File: src/rtl/pc_fetch_seq.sv
// Fetch address sequencer: BOOT/RUN/HALT, prioritised redirects, stall buffering.
// Optional redirect counter enabled by defining PC_REDIRECT_CNT_EN.
module pc_fetch_seq #(
  parameter int XLEN = 32,
  parameter logic [XLEN-1:0] RESET_VECTOR = '0,
  parameter int INST_BYTES = 4
) (
  input  logic            clk,
  input  logic            nrst,
  output logic            req_valid,
  input  logic            req_ready,
  output logic [XLEN-1:0] req_addr,
  output logic [XLEN-1:0] pc_add_step,
  input  logic            branch_en,
  input  logic [XLEN-1:0] branch_addr,
  input  logic            trap_en,
  input  logic [XLEN-1:0] trap_addr,
  input  logic            halt_req,
  output logic            halted,
  output logic            misalign
`ifdef PC_REDIRECT_CNT_EN
  ,
  output logic [31:0]     redirect_cnt
`endif
);

  typedef enum logic [1:0] {
    BOOT,
    RUN,
    HALT
  } state_t;

  localparam logic [XLEN-1:0] STEP = XLEN'(INST_BYTES);
  localparam logic [XLEN-1:0] LOW = XLEN'(INST_BYTES - 1);

  state_t          state;
  logic [XLEN-1:0] curr_pc;
  logic [XLEN-1:0] pend_addr;
  logic            pend_valid;
  logic            pend_is_trap;

  logic            fire;
  logic            in_run;
  logic            br_take;
  logic            redir;
  logic            apply;
  logic            latch;
  logic [XLEN-1:0] raw;
  logic [XLEN-1:0] tgt;
  logic [XLEN-1:0] next_pc;

  assign req_addr    = curr_pc;
  assign pc_add_step = curr_pc + STEP;
  assign in_run      = (state == RUN);
  assign fire        = req_valid & req_ready;

  // A pending trap outranks any later branch, even a same-cycle one.
  assign br_take = branch_en & ~trap_en
                 & ~(pend_valid & pend_is_trap);
  assign redir   = trap_en | br_take;
  assign raw     = trap_en ? trap_addr : branch_addr;
  assign tgt     = raw & ~LOW;
  assign apply   = in_run ? fire : 1'b1;
  assign latch   = in_run & ~fire & redir;

  always_comb begin
    next_pc = curr_pc;
    priority case (1'b1)
      redir:      next_pc = tgt;
      pend_valid: next_pc = pend_addr;
      default:    next_pc = in_run ? pc_add_step
                                   : curr_pc;
    endcase
  end

  always_ff @(posedge clk or negedge nrst) begin
    if (!nrst) begin
      state     <= BOOT;
      req_valid <= 1'b0;
      halted    <= 1'b0;
    end else begin
      unique case (state)
        BOOT: begin
          state     <= RUN;
          req_valid <= 1'b1;
        end
        RUN: begin
          if (fire && halt_req) begin
            state     <= HALT;
            req_valid <= 1'b0;
            halted    <= 1'b1;
          end
        end
        HALT: begin
          if (!halt_req) begin
            state     <= RUN;
            req_valid <= 1'b1;
            halted    <= 1'b0;
          end
        end
        default: begin
          state     <= BOOT;
          req_valid <= 1'b0;
          halted    <= 1'b0;
        end
      endcase
    end
  end

  always_ff @(posedge clk or negedge nrst) begin
    if (!nrst) begin
      curr_pc      <= RESET_VECTOR;
      pend_addr    <= '0;
      pend_valid   <= 1'b0;
      pend_is_trap <= 1'b0;
      misalign     <= 1'b0;
    end else begin
      misalign <= redir & |(raw & LOW);
      if (apply) begin
        curr_pc      <= next_pc;
        pend_valid   <= 1'b0;
        pend_is_trap <= 1'b0;
      end else if (latch) begin
        pend_addr    <= tgt;
        pend_valid   <= 1'b1;
        pend_is_trap <= trap_en;
      end
    end
  end

`ifdef PC_REDIRECT_CNT_EN
  logic cnt_inc;
  assign cnt_inc = apply & (redir | pend_valid);

  always_ff @(posedge clk or negedge nrst) begin
    if (!nrst) begin
      redirect_cnt <= '0;
    end else if (cnt_inc && redirect_cnt != '1) begin
      redirect_cnt <= redirect_cnt + 32'd1;
    end
  end
`endif

endmodule

File: config.mk
export PLATFORM = asap7
export DESIGN_NAME = pc_fetch_seq
export DESIGN_NICKNAME = d
export VERILOG_FILES = /design/src/rtl/pc_fetch_seq.sv
export SDC_FILE = /design/constraint.sdc
export NUM_CORES = 1
export LEC_CHECK = 0
export BUFFER_PORTS_ARGS = -buffer_cell BUFx2_ASAP7_75t_R
export CORE_UTILIZATION = 55
export CORNER = BC
export DETAILED_ROUTE_END_ITERATION = 7
export GPL_ROUTABILITY_DRIVEN = 1
export PLACE_DENSITY = 0.92
export SLEW_MARGIN = 25
export SYNTH_ARGS = -nofsm -noshare
export SYNTH_HDL_FRONTEND = slang
export SYNTH_SLANG_ARGS = --single-unit
export TNS_END_PERCENT = 10
File: constraint.sdc
# times in ps, capacitances in fF
create_clock -name clk -period 310 [get_ports clk]
set_input_delay 31 -clock clk [delete_from_list [all_inputs] [get_ports clk]]
set_output_delay 31 -clock clk [all_outputs]
set_load 5 [all_outputs]
==> results of run 1 <==
==> placed cells by master, fill, tap and decap left out, types with 2 or more instances in the layout <==
| cell | count |
|---|---|
| OA31x2 | 5 |
| OA21x2 | 47 |
| OR5x1 | 3 |
| TIEHIx1 | 66 |
| AND4x1 | 4 |
| TIELOx1 | 4 |
| OR4x2 | 7 |
| OR4x1 | 13 |
| AOI22x1 | 5 |
| AO221x1 | 5 |
| OAI21x1 | 10 |
| BUFx8 | 2 |
| OR3x1 | 35 |
| AO21x1 | 70 |
| INVx1 | 42 |
| AOI21x1 | 11 |
| BUFx4 | 9 |
| AND2x2 | 48 |
| BUFx3 | 22 |
| DFFASRHQNx1 | 66 |
| OR2x2 | 14 |
| NOR2x1 | 23 |
| NOR3x1 | 2 |
| XNOR2x2 | 17 |
| AND3x1 | 13 |
| OR3x4 | 2 |
| OA211x2 | 14 |
| NAND2x1 | 37 |
| INVx3 | 3 |
| BUFx2 | 134 |
==> layer usage <==
layer / wire length (um) / GRT usage, %
M2: 527 / 26.0
M3: 891 / 25.9
M4: 268 / 3.49
M5: 105 / 5.17
M6: 0 / 0
M7: 0 / 0
==> through the flow <==
step	hold WS [ps]	instances	setup WS (ps)
2_1_floorplan	14.1	615	42.4
3_3_place_gp	38.8	801	37.2
3_5_place_dp	39.5	801	35.1
4_1_cts	5.10	825	5.75
5_1_grt	5.29	825	0.808
6_report	6.25	825	4.63
==> registers in the layout, indices dropped and copies added (netlist names) <==
register	count
halted	1
pend_is_trap	1
pend_addr	30
state	1
req_addr	30
req_valid	1
misalign	1
pend_valid	1
==> power by group <==
group	switching [mW]	internal [mW]	leakage, nW
Combinational	0.400	0.338	36.8
Clock	0.122	0.109	1.24
Sequential	0.0907	0.403	7.94
Total	0.613	0.849	46.0
==> cells by family after synthesis <==
| kind of cell | count (synthesis) | share of synthesized area (%) |
|---|---|---|
| buf+inv | 86 | 7.40 |
| simple gates | 204 | 26.6 |
| compound gates | 171 | 26.1 |
| other cells | 2 | 0.125 |
| flops | 66 | 35.6 |
| xor+xnor | 18 | 4.11 |
==> how the worst max path moves through the flow <==
stage | startpoint | to | cells after the start
2_1_floorplan | req_addr[2] | pc_add_step[27] | 7
3_3_place_gp | req_addr[8] | pc_add_step[27] | 6
3_5_place_dp | req_addr[8] | pc_add_step[27] | 6
4_1_cts | req_addr[9] | pc_add_step[27] | 6
5_1_grt | req_addr[9] | pc_add_step[27] | 6
6_report | req_addr[9] | pc_add_step[29] | 6
==> worst max-delay path: stages, from the launching register on <==
cell and delay [ps]:
DFFASRHQNx1 48, OR4x2 42, OR4x2 44, BUFx3 21
OR3x1 25, XNOR2x2 24, BUFx2 20
==> repair_timing <==
item | in CTS | in global routing
hold endpoints to repair | 1 | 0
setup buffers | 7 | 0
cloned | 0 | 0
setup endpoints to repair | 6 | 2
pin swaps | 1 | 1
hold buffers | 1 | 0
==> area by class of cell <==
class	count	share of cell area (%)
well taps	82	2.79
repair buffers	156	13.7
flip-flops and latches	66	29.2
multi-input cells	393	46.6
clock buffers	12	1.57
clock inverters	4	0.357
inverters	42	2.14
tie cells	70	3.57
==> reports/qor.tcl, run 1 <==
set qor(postPlaceCellArea_um2) 83.3
set qor(cp.required_ps) 279
set qor(critPathArrivalTime_ps) 274
set qor(r2r-start) {pend_valid}
set qor(seq_area_um2) 25.0
set qor(hold_end) {pend_is_trap}
set qor(crit-reg2reg-capture) {req_addr[14]}
set qor(max_clock_freq_ghz) 3.27
set qor(cts_num_sinks) 66
set qor(yosysMostFrequentCell) {AO21x1}
set qor(number_of_buffers_between_clock_root_and_the_deepest_sink) 2
set qor(worst-r2r-setup-slack_ps) 54
set qor(crit_path_start_kind) {flip-flop}
set qor(synth_top_cell_area_share_pct) 35.6
set qor(post_syn_area_um2) 70.2
set qor(finalWorstPathRequiredPeriod_ps) 305
set qor(synth.top_cells.by_area) {DFFASRHQNx1 (36%), AO21x1 (8.7%), OA21x2 (6.8%)}
set qor(cts_inserted_buffers) 9
set qor(maximum_resistive_drop_on_vdd_mv) 7.94
set qor(netlist-cell-type-count) 36
set qor(drv.max_cap_violation_count) 0
set qor(final-max-slew-violation-count) 0
set qor(final.setup_skew_ps) 2.92
set qor(cellLeakagePower_nw) 46.0
set qor(yosys_warnings) 1
set qor(fp-row-count) 41
set qor(clk_pin_slew_worst_paths_ps) 16
set qor(synth_top_cell_by_area) {DFFASRHQNx1}
set qor(drc) 0
set qor(ys_ff_latch) 66
set qor(routed_wl_mm) 1.79
set qor(final_core_util_pct) 68.9
set qor(core-area_um2) 124
set qor(postSynthCellCount) 547
set qor(finalInstanceArea_um2) 85.7
set qor(number_of_port_buffers) 132
set qor(die_area_um2) 177
set qor(via_count) 6094
set qor(start_util_pct) 56.4
set qor(final_layout_size_suffix_gt1_share_pct) 44.5
set qor(num-nets-final) 808
set qor(drtPass1Iterations) 4
set qor(final.setup.tns_ps) 0
set qor(cellPowerDensity_nw_per_um2) 17100
set qor(setup_viol) 0
set qor(worstMarginPinSlew_ps) 167
set qor(fp.dieH_um) 13.3
set qor(num_antenna_cells) 0
set qor(grt_util_all_layers_pct) 12.3
set qor(finalHoldViolCount) 0
set qor(hold_path_class) {in -> reg}
set qor(maxSlewHeadroom_pct) 47.7
set qor(hold_path_startpoint) {branch_en}
set qor(cts-resized-gates) 0
set qor(outcome) {completed}
set qor(cts-htree-levels) 3
set qor(die-width_um) 13.3
set qor(boundaryPins) 137
set qor(wl_per_cell_um) 2.17
set qor(multi_input_area_um2) 39.9
set qor(place_congestion) 0.579
set qor(critical_path.endpoint_type) {primary output}
set qor(worstHoldPathCells) 3
set qor(yosys_most_used_dff) {DFFASRHQNx1}
set qor(grt_pass1_wl_mm) 2.84
set qor(detailed_place_hpwl_mm) 1.34
set qor(grt_start_max_net_pins) 47
set qor(synth.yosys.seq_area_share_pct) 35.6
set qor(synth.avg_cell_area_um2) 0.128
set qor(drt_first_iter_violations) 159
set qor(grt_pass1_vias) 5862
set qor(detail_route.vias_per_cell) 7.39
set qor(rr_worst_depth) 6
set qor(netlist_top_cells_count) {AO21x1 (70), DFFASRHQNx1 (66), AND2x2 (48)}
set qor(nFillCells) 617
set qor(drt.antenna.violating_nets) 0
set qor(cts-root-buf) {BUFx4}
set qor(clk-insertion-delay-late_ps) 47
set qor(asr_flop_ratio_synth_pct) 100
set qor(crit_type) {reg -> out}
set qor(cts_tree) {built}
set qor(power_mw) 1.46
set qor(rsz0062_at_grt) {no}
set qor(areaGrowthSynthToFinish_pct) 22.1
set qor(period_share_pct) 98.5
set qor(worst-path-max-fanout) 7
set qor(globalRoute.totalOverflow) 0
(Power assumes the default switching activity.)
==> run 2: changes to the inputs <==
BUFFER_PORTS_ARGS = default   (was -buffer_cell BUFx2_ASAP7_75t_R)
DONT_BUFFER_PORTS = 1   (was default)
PLACE_DENSITY = 0.82   (was 0.92)
==> run 2 against run 1 <==
Power shrank 9.8%. Clock power shrank 13%. Register-to-register slack lost 4 ps. Sequential power grew 1%. Flip-flop and latch count is the same. Maximum frequency grew 1.6%. Via count shrank 9.2%. First-iteration DRC count shrank 22%. Core utilization shrank 7.2 points. Final area shrank 10%. Clock skew shrank 0.15 ps. Final cell count shrank 15%. Largest power group unchanged.
==> reports/qor.tcl, run 2 (synthesized netlist as in run 1, its figures left out) <==
set qor(outcome) {completed}
set qor(worst-path-max-fanout) 7 ;# unchanged
set qor(hold_slack_ps) 1.75 ;# -4.49 ps
set qor(place_congestion) 0.571 ;# -1.4%
set qor(cp.required_ps) 279 ;# about the same
set qor(seq_area_um2) 25.0 ;# unchanged
set qor(areaGrowthSynthToFinish_pct) 9.37
set qor(final.setup.worst_slack_ps) 9.43 ;# +4.80 ps
set qor(clock_power_share_pct) 15.2 ;# -0.6 points
set qor(core-area_um2) 124 ;# unchanged
set qor(die-width_um) 13.3 ;# unchanged
set qor(cts-resized-gates) 0 ;# unchanged
set qor(fp-row-count) 41 ;# unchanged
set qor(die_area_um2) 177 ;# unchanged
set qor(grt_pass1_vias) 5069 ;# -14%
set qor(final.setup_skew_ps) 2.77 ;# -0.145 ps
set qor(placement_stage_worst_setup_slack_ps) 46.2 ;# +11.1 ps
set qor(via_count) 5535 ;# -9.2%
set qor(hold_end) {pend_addr[6]}
set qor(worstHoldPathCells) 2 ;# -1
set qor(drt.antenna.violating_nets) 0 ;# unchanged
set qor(max_clock_freq_ghz) 3.33 ;# +1.6%
set qor(final_layout_size_suffix_gt1_share_pct) 33.4 ;# -11 points
set qor(number_of_buffers_between_clock_root_and_the_deepest_sink) 2 ;# unchanged
set qor(power.switching_mw) 0.566 ;# -7.6%
set qor(worst-r2r-setup-slack_ps) 50 ;# -4 ps
set qor(grt_pass1_wl_mm) 2.61 ;# -8.1%
set qor(power_mw) 1.32 ;# -9.8%
set qor(period_share_pct) 97.0 ;# -1.5 points
set qor(detailed_place_hpwl_mm) 1.24 ;# -7.5%
set qor(crit_type) {reg -> out}
set qor(setup_viol) 0 ;# unchanged
set qor(num_antenna_cells) 0 ;# unchanged
set qor(rsz0062_at_grt) {no}
set qor(final-max-slew-violation-count) 0 ;# unchanged
set qor(layout_common_cells) {AO21x1 (70), DFFASRHQNx1 (66), TIEHIx1 (66)}
set qor(crit_path_start_kind) {flip-flop}
set qor(maxSlewHeadroom_pct) 68.1 ;# +20 points
set qor(critical_path.endpoint_type) {primary output}
set qor(grt_util_all_layers_pct) 11.5 ;# -0.82 points
set qor(drv.max_cap_violation_count) 0 ;# unchanged
set qor(detail_route.vias_per_cell) 7.90 ;# +6.9%
set qor(clk-insertion-delay-late_ps) 46 ;# about the same
set qor(boundaryPins) 137 ;# unchanged
set qor(finalInstanceArea_um2) 76.8 ;# -10%
set qor(num-nets-final) 685 ;# -15%
set qor(critPathMaxStageDelay_ps) 55 ;# +7 ps
set qor(wl_per_cell_um) 2.41 ;# +11%
set qor(comb_power_share_pct) 47.0 ;# -3.5 points
set qor(number_of_port_buffers) 0 ;# -100%
set qor(r2r-start) {req_valid}
set qor(nFillCells) 672 ;# +8.9%
set qor(cts_num_sinks) 66 ;# unchanged
set qor(final.setup.tns_ps) 0 ;# unchanged
set qor(critPathArrivalTime_ps) 270 ;# -5 ps
set qor(crit_chain) {OR4x2, OR4x2, BUFx3, NOR3x1, XNOR2x2}
set qor(crit-reg2reg-capture) {req_addr[16]}
set qor(cellPowerDensity_nw_per_um2) 17200 ;# +0.72%
set qor(internal_power_mw) 0.753 ;# -11%
set qor(sw_frac_of_total_pct) 42.9 ;# +0.99 points
set qor(cpLargestDelayFamily) {simple AND/OR/NAND/NOR gates}
set qor(routed_wl_mm) 1.69 ;# -5.7%
set qor(multi_input_area_um2) 39.9 ;# unchanged
set qor(grt_start_max_net_pins) 67 ;# +43%
set qor(worstMarginPinSlew_ps) 102 ;# -65.3 ps
set qor(cp_common_cell) {OR4x2}
set qor(cts_inserted_buffers) 9 ;# unchanged
set qor(postPlaceCellArea_um2) 73.5 ;# -12%
set qor(critical_path.n_buffers_inverters) 1 ;# -1
set qor(cts-root-buf) {BUFx4}
set qor(finalWorstPathRequiredPeriod_ps) 301 ;# -4.80 ps
set qor(fp.dieH_um) 13.3 ;# unchanged
set qor(drc) 0 ;# unchanged
set qor(maximum_resistive_drop_on_vdd_mv) 6.98 ;# -12%
set qor(finalHoldViolCount) 0 ;# unchanged
set qor(power.sequential.fraction_pct) 37.8 ;# +4.1 points
set qor(start_util_pct) 56.4 ;# unchanged
set qor(hold_path_startpoint) {branch_addr[6]}
set qor(cellLeakagePower_nw) 40.7 ;# -11%
set qor(critical_path.slowest_cell) {DFFASRHQNx1}
set qor(cts-htree-levels) 3 ;# unchanged
set qor(layout.cells.most_common) {AO21x1}
set qor(rr_worst_depth) 5 ;# -1
set qor(drtPass1Iterations) 4 ;# unchanged
set qor(clk_pin_slew_worst_paths_ps) 15 ;# about the same
set qor(cts_tree) {built}
set qor(drt_first_iter_violations) 124 ;# -22%
set qor(hold_path_class) {in -> reg}
set qor(globalRoute.totalOverflow) 0 ;# unchanged
[run 2: layer usage]
| metal | GRT usage, % | wire length (um) |
|---|---|---|
| M2 | 25.6 | 545 |
| M3 | 22.3 | 798 |
| M4 | 4.34 | 246 |
| M5 | 4.73 | 101 |
| M6 | 0 | 0 |
| M7 | 0 | 0 |
[run 2: worst max-delay path by stage]
stage / from / endpoint / slack [ps] / depth (start not counted)
final: req_addr[7] / pc_add_step[25] / 9 / 5
after global routing: req_addr[7] / pc_add_step[25] / 0.3 / 5
after CTS: req_addr[7] / pc_add_step[25] / 10 / 5
after detailed placement: req_addr[8] / pc_add_step[27] / 46 / 5
after global placement: req_addr[8] / pc_add_step[27] / 49 / 5
after floorplan: req_addr[2] / pc_add_step[27] / 42 / 7
[run 2: what timing repair did]
item	CTS	global route
hold endpoints to repair	69	28
hold buffers	5	9
setup buffers	4	0
endpoints found under the setup margin	2	0
[run 2: area by class of cell]
type                    count  share of cell area [%]
well taps                  82                    3.11
repair buffers             33                    4.10
inverters                  42                    2.39
flip-flops and latches     66                    32.6
tie cells                  70                    3.99
multi-input cells         393                    52.0
clock buffers              15                    1.77
[run 2: through the flow]
step / std cells / util, %
3_3_place_gp: 666 / 59.1
5_1_grt: 701 / 61.7
6_report: 701 / 61.7
2_1_floorplan: 615 / -
3_5_place_dp: 666 / 59.1
4_1_cts: 690 / 60.7
[run 2: power by group through the flow]
stage	combinational, mW	sequential [mW]	clock, mW
2_1_floorplan	0.575	0.484	0
3_3_place_gp	0.597	0.503	0
3_5_place_dp	0.602	0.505	0
4_1_cts	0.612	0.499	0.202
5_1_grt	0.641	0.505	0.213
6_report	0.620	0.499	0.201
==> run 3: changes to the inputs <==
--- a/config.mk
+++ b/config.mk
@@ -12,2 +12,3 @@
 export GPL_ROUTABILITY_DRIVEN = 1
+export MAX_ROUTING_LAYER = M5
 export PLACE_DENSITY = 0.82
==> constraint.sdc (replaced) <==
# times in ps, capacitances in fF
create_clock -name clk -period 283 [get_ports clk]
set_input_delay 28.3 -clock clk [delete_from_list [all_inputs] [get_ports clk]]
set_output_delay 28.3 -clock clk [all_outputs]
set_load 0.5 [all_outputs]
==> run 3 against run 2 <==
Power up 5.8%. Critical path depth stayed put. Register-to-register slack lost 13 ps. Setup slack worse by 6.3 ps. Global-route usage rose by 3.7 points. First-iteration DRC count rose by 79%. Via count rose by 1.2%. Critical path type unchanged. Largest cell class unchanged. Highest routed layer unchanged.
==> reports/qor.tcl, run 3 (synthesized netlist as in run 1, its figures left out) <==
set qor(final_core_util_pct) 64.2 ;# +2.5 points
set qor(cellLeakagePower_nw) 43.3 ;# +6.2%
set qor(layout.cells.most_common) {AO21x1}
set qor(cts_tree) {built}
set qor(layout_common_cells) {AO21x1 (70), DFFASRHQNx1 (66), TIEHIx1 (66)}
set qor(cp-startpoint) {req_addr[4]}
set qor(critical_path.n_buffers_inverters) 1 ;# unchanged
set qor(crit_type) {reg -> out}
set qor(num-nets-final) 714 ;# +4.2%
set qor(fp-row-count) 41 ;# unchanged
set qor(critical_path.endpoint_type) {primary output}
set qor(r2r-start) {state[1]}
set qor(cpLargestDelayFamily) {simple AND/OR/NAND/NOR gates}
set qor(place_congestion) 0.581 ;# +1.8%
set qor(finalHoldViolCount) 0 ;# unchanged
set qor(max_clock_freq_ghz) 3.57
set qor(drtPass1Iterations) 4 ;# unchanged
set qor(wl_per_cell_um) 2.33 ;# -3.5%
set qor(detailed_place_hpwl_mm) 1.23 ;# -0.79%
set qor(cp.required_ps) 255 ;# -24 ps
set qor(number_of_buffers_between_clock_root_and_the_deepest_sink) 2 ;# unchanged
set qor(grt_pass1_wl_mm) 2.61 ;# unchanged
set qor(cts_num_sinks) 66 ;# unchanged
set qor(clk-insertion-delay-late_ps) 47 ;# about the same
set qor(final.setup.tns_ps) 0 ;# unchanged
set qor(worst-path-max-fanout) 5 ;# -2
set qor(outcome) {completed}
set qor(number_of_port_buffers) 0 ;# unchanged
set qor(period_share_pct) 98.9
set qor(m3_wirelength_um) 813 ;# +1.9%
set qor(die-width_um) 13.3 ;# unchanged
set qor(maximum_resistive_drop_on_vdd_mv) 7.75 ;# +11%
set qor(worstHoldPathCells) 3 ;# +1
set qor(maxSlewHeadroom_pct) 63.1 ;# -5.1 points
set qor(power_mw) 1.40 ;# +5.8%
set qor(clk_pin_slew_worst_paths_ps) 16 ;# about the same
set qor(final_layout_size_suffix_gt1_share_pct) 36.5 ;# +3.1 points
set qor(gr-usage-m4_pct) 3.94 ;# -0.40 points
set qor(grt_pass1_vias) 5047 ;# -0.43%
set qor(seq_area_um2) 25.0 ;# unchanged
set qor(drt.antenna.violating_nets) 0 ;# unchanged
set qor(worst-r2r-setup-slack_ps) 37 ;# -13 ps
set qor(drv.max_cap_violation_count) 0 ;# unchanged
set qor(grt.busiest_layer) {M2}
set qor(final.setup.worst_slack_ps) 3.14 ;# -6.29 ps
set qor(critical_path.endpoint) {pc_add_step[29]}
set qor(finalNonFillerCells) 731 ;# +4.3%
set qor(m3_usage_pct) 22.6 ;# +0.28 points
set qor(start_util_pct) 56.4 ;# unchanged
set qor(grt_util_all_layers_pct) 15.2 ;# +3.7 points
set qor(core-area_um2) 124 ;# unchanged
set qor(rr_worst_depth) 5 ;# unchanged
set qor(drt_first_iter_violations) 222 ;# +79%
set qor(die_area_um2) 177 ;# unchanged
set qor(route.layer.m2.wl_um) 540 ;# -0.92%
set qor(cts_inserted_buffers) 9 ;# unchanged
set qor(multi_input_area_um2) 40.0 ;# +0.15%
set qor(cellPowerDensity_nw_per_um2) 17500 ;# +1.8%
set qor(hold_slack_ps) 2.62 ;# +0.871 ps
set qor(final.setup_skew_ps) 2.51 ;# -0.258 ps
set qor(grt_start_max_net_pins) 67 ;# unchanged
set qor(finalInstanceArea_um2) 79.8 ;# +4.0%
set qor(postPlaceCellArea_um2) 73.7 ;# +0.40%
set qor(drc) 0 ;# unchanged
set qor(critPathArrivalTime_ps) 252 ;# -18 ps
set qor(areaGrowthSynthToFinish_pct) 13.8
set qor(detail_route.vias_per_cell) 7.66 ;# -3.0%
set qor(post-place-cells) 668 ;# +0.30%
set qor(nFillCells) 624 ;# -7.1%
set qor(boundaryPins) 137 ;# unchanged
set qor(num_antenna_cells) 0 ;# unchanged
set qor(setup_viol) 0 ;# unchanged
set qor(crit-reg2reg-capture) {req_addr[15]}
set qor(critical_path.slowest_cell) {DFFASRHQNx1}
set qor(crit_path_start_kind) {flip-flop}
set qor(m4_length_um) 247 ;# +0.41%
set qor(final-max-slew-violation-count) 0 ;# unchanged
set qor(hold_path_class) {in -> reg}
set qor(m2_usage_pct) 25.7 ;# +0.098 points
set qor(cts-htree-levels) 3 ;# unchanged
set qor(finalWorstPathRequiredPeriod_ps) 280
set qor(routed_wl_mm) 1.70 ;# +0.59%
set qor(placement_stage_worst_setup_slack_ps) 28.3 ;# -17.9 ps
set qor(worstMarginPinSlew_ps) 118 ;# +16.2 ps
set qor(via_count) 5600 ;# +1.2%
set qor(worst-path-stages) 5 ;# unchanged
set qor(rsz0062_at_grt) {yes}
set qor(critPathMaxStageDelay_ps) 55 ;# about the same
set qor(cts-root-buf) {BUFx4}
set qor(globalRoute.totalOverflow) 0 ;# unchanged
set qor(crit_chain) {OR5x1, OR4x2, BUFx3, OR3x1, XNOR2x2}
set qor(fp.dieH_um) 13.3 ;# unchanged
run 3: cell types whose count changed in the layout (fill, tap and decap cells not counted), sizes merged:
| cell | previous run | this run |
|---|---|---|
| BUF | 48 | 78 |
run 3: how the worst min path moves through the flow:
stage	start	end	slack, ps
2_1_floorplan	nrst	halted	11
3_3_place_gp	nrst	pend_addr[7]	20
3_5_place_dp	nrst	pend_addr[31]	20
4_1_cts	branch_addr[28]	pend_addr[28]	0.02
5_1_grt	branch_addr[18]	pend_addr[18]	0.5
6_report	branch_addr[19]	pend_addr[19]	3
run 3: worst reg2reg max path, stage by stage (launching register included):
cell and delay [ps]:
DFFASRHQNx1 55, INVx1 13, OR3x1 41, AND2x2 44
NAND2x1 46, OA211x2 35
run 3: power breakdown:
part / internal [mW] / switching, mW / total [mW]
Sequential: 0.441 / 0.0979 / 0.539
Combinational: 0.293 / 0.261 / 0.554
Clock: 0.179 / 0.124 / 0.303
Total: 0.913 / 0.483 / 1.40
run 3: layout make-up:
class / count / share of cell area (%)
Multi-Input combinational cell: 393 / 50.1
Sequential cell: 66 / 31.3
Timing Repair Buffer: 62 / 6.85
Tie cell: 70 / 3.83
Tap cell: 82 / 2.99
Clock buffer: 16 / 2.57
Inverter: 42 / 2.30
run 3: metal layers:
metal,vias to the layer above,share of wire (%)
M7,-,0
M1,2004,-
M5,0,5.8
M3,512,48
M4,96,15
M2,2988,32
M6,0,0
run 3: repair_timing:
action                                  in CTS  in global routing
hold buffers                                30                  9
setup buffers                                6                  0
resized for setup                            0                  1
hold endpoints to repair                    92                 25
endpoints found under the setup margin       8                  7
pin swaps                                    1                  4
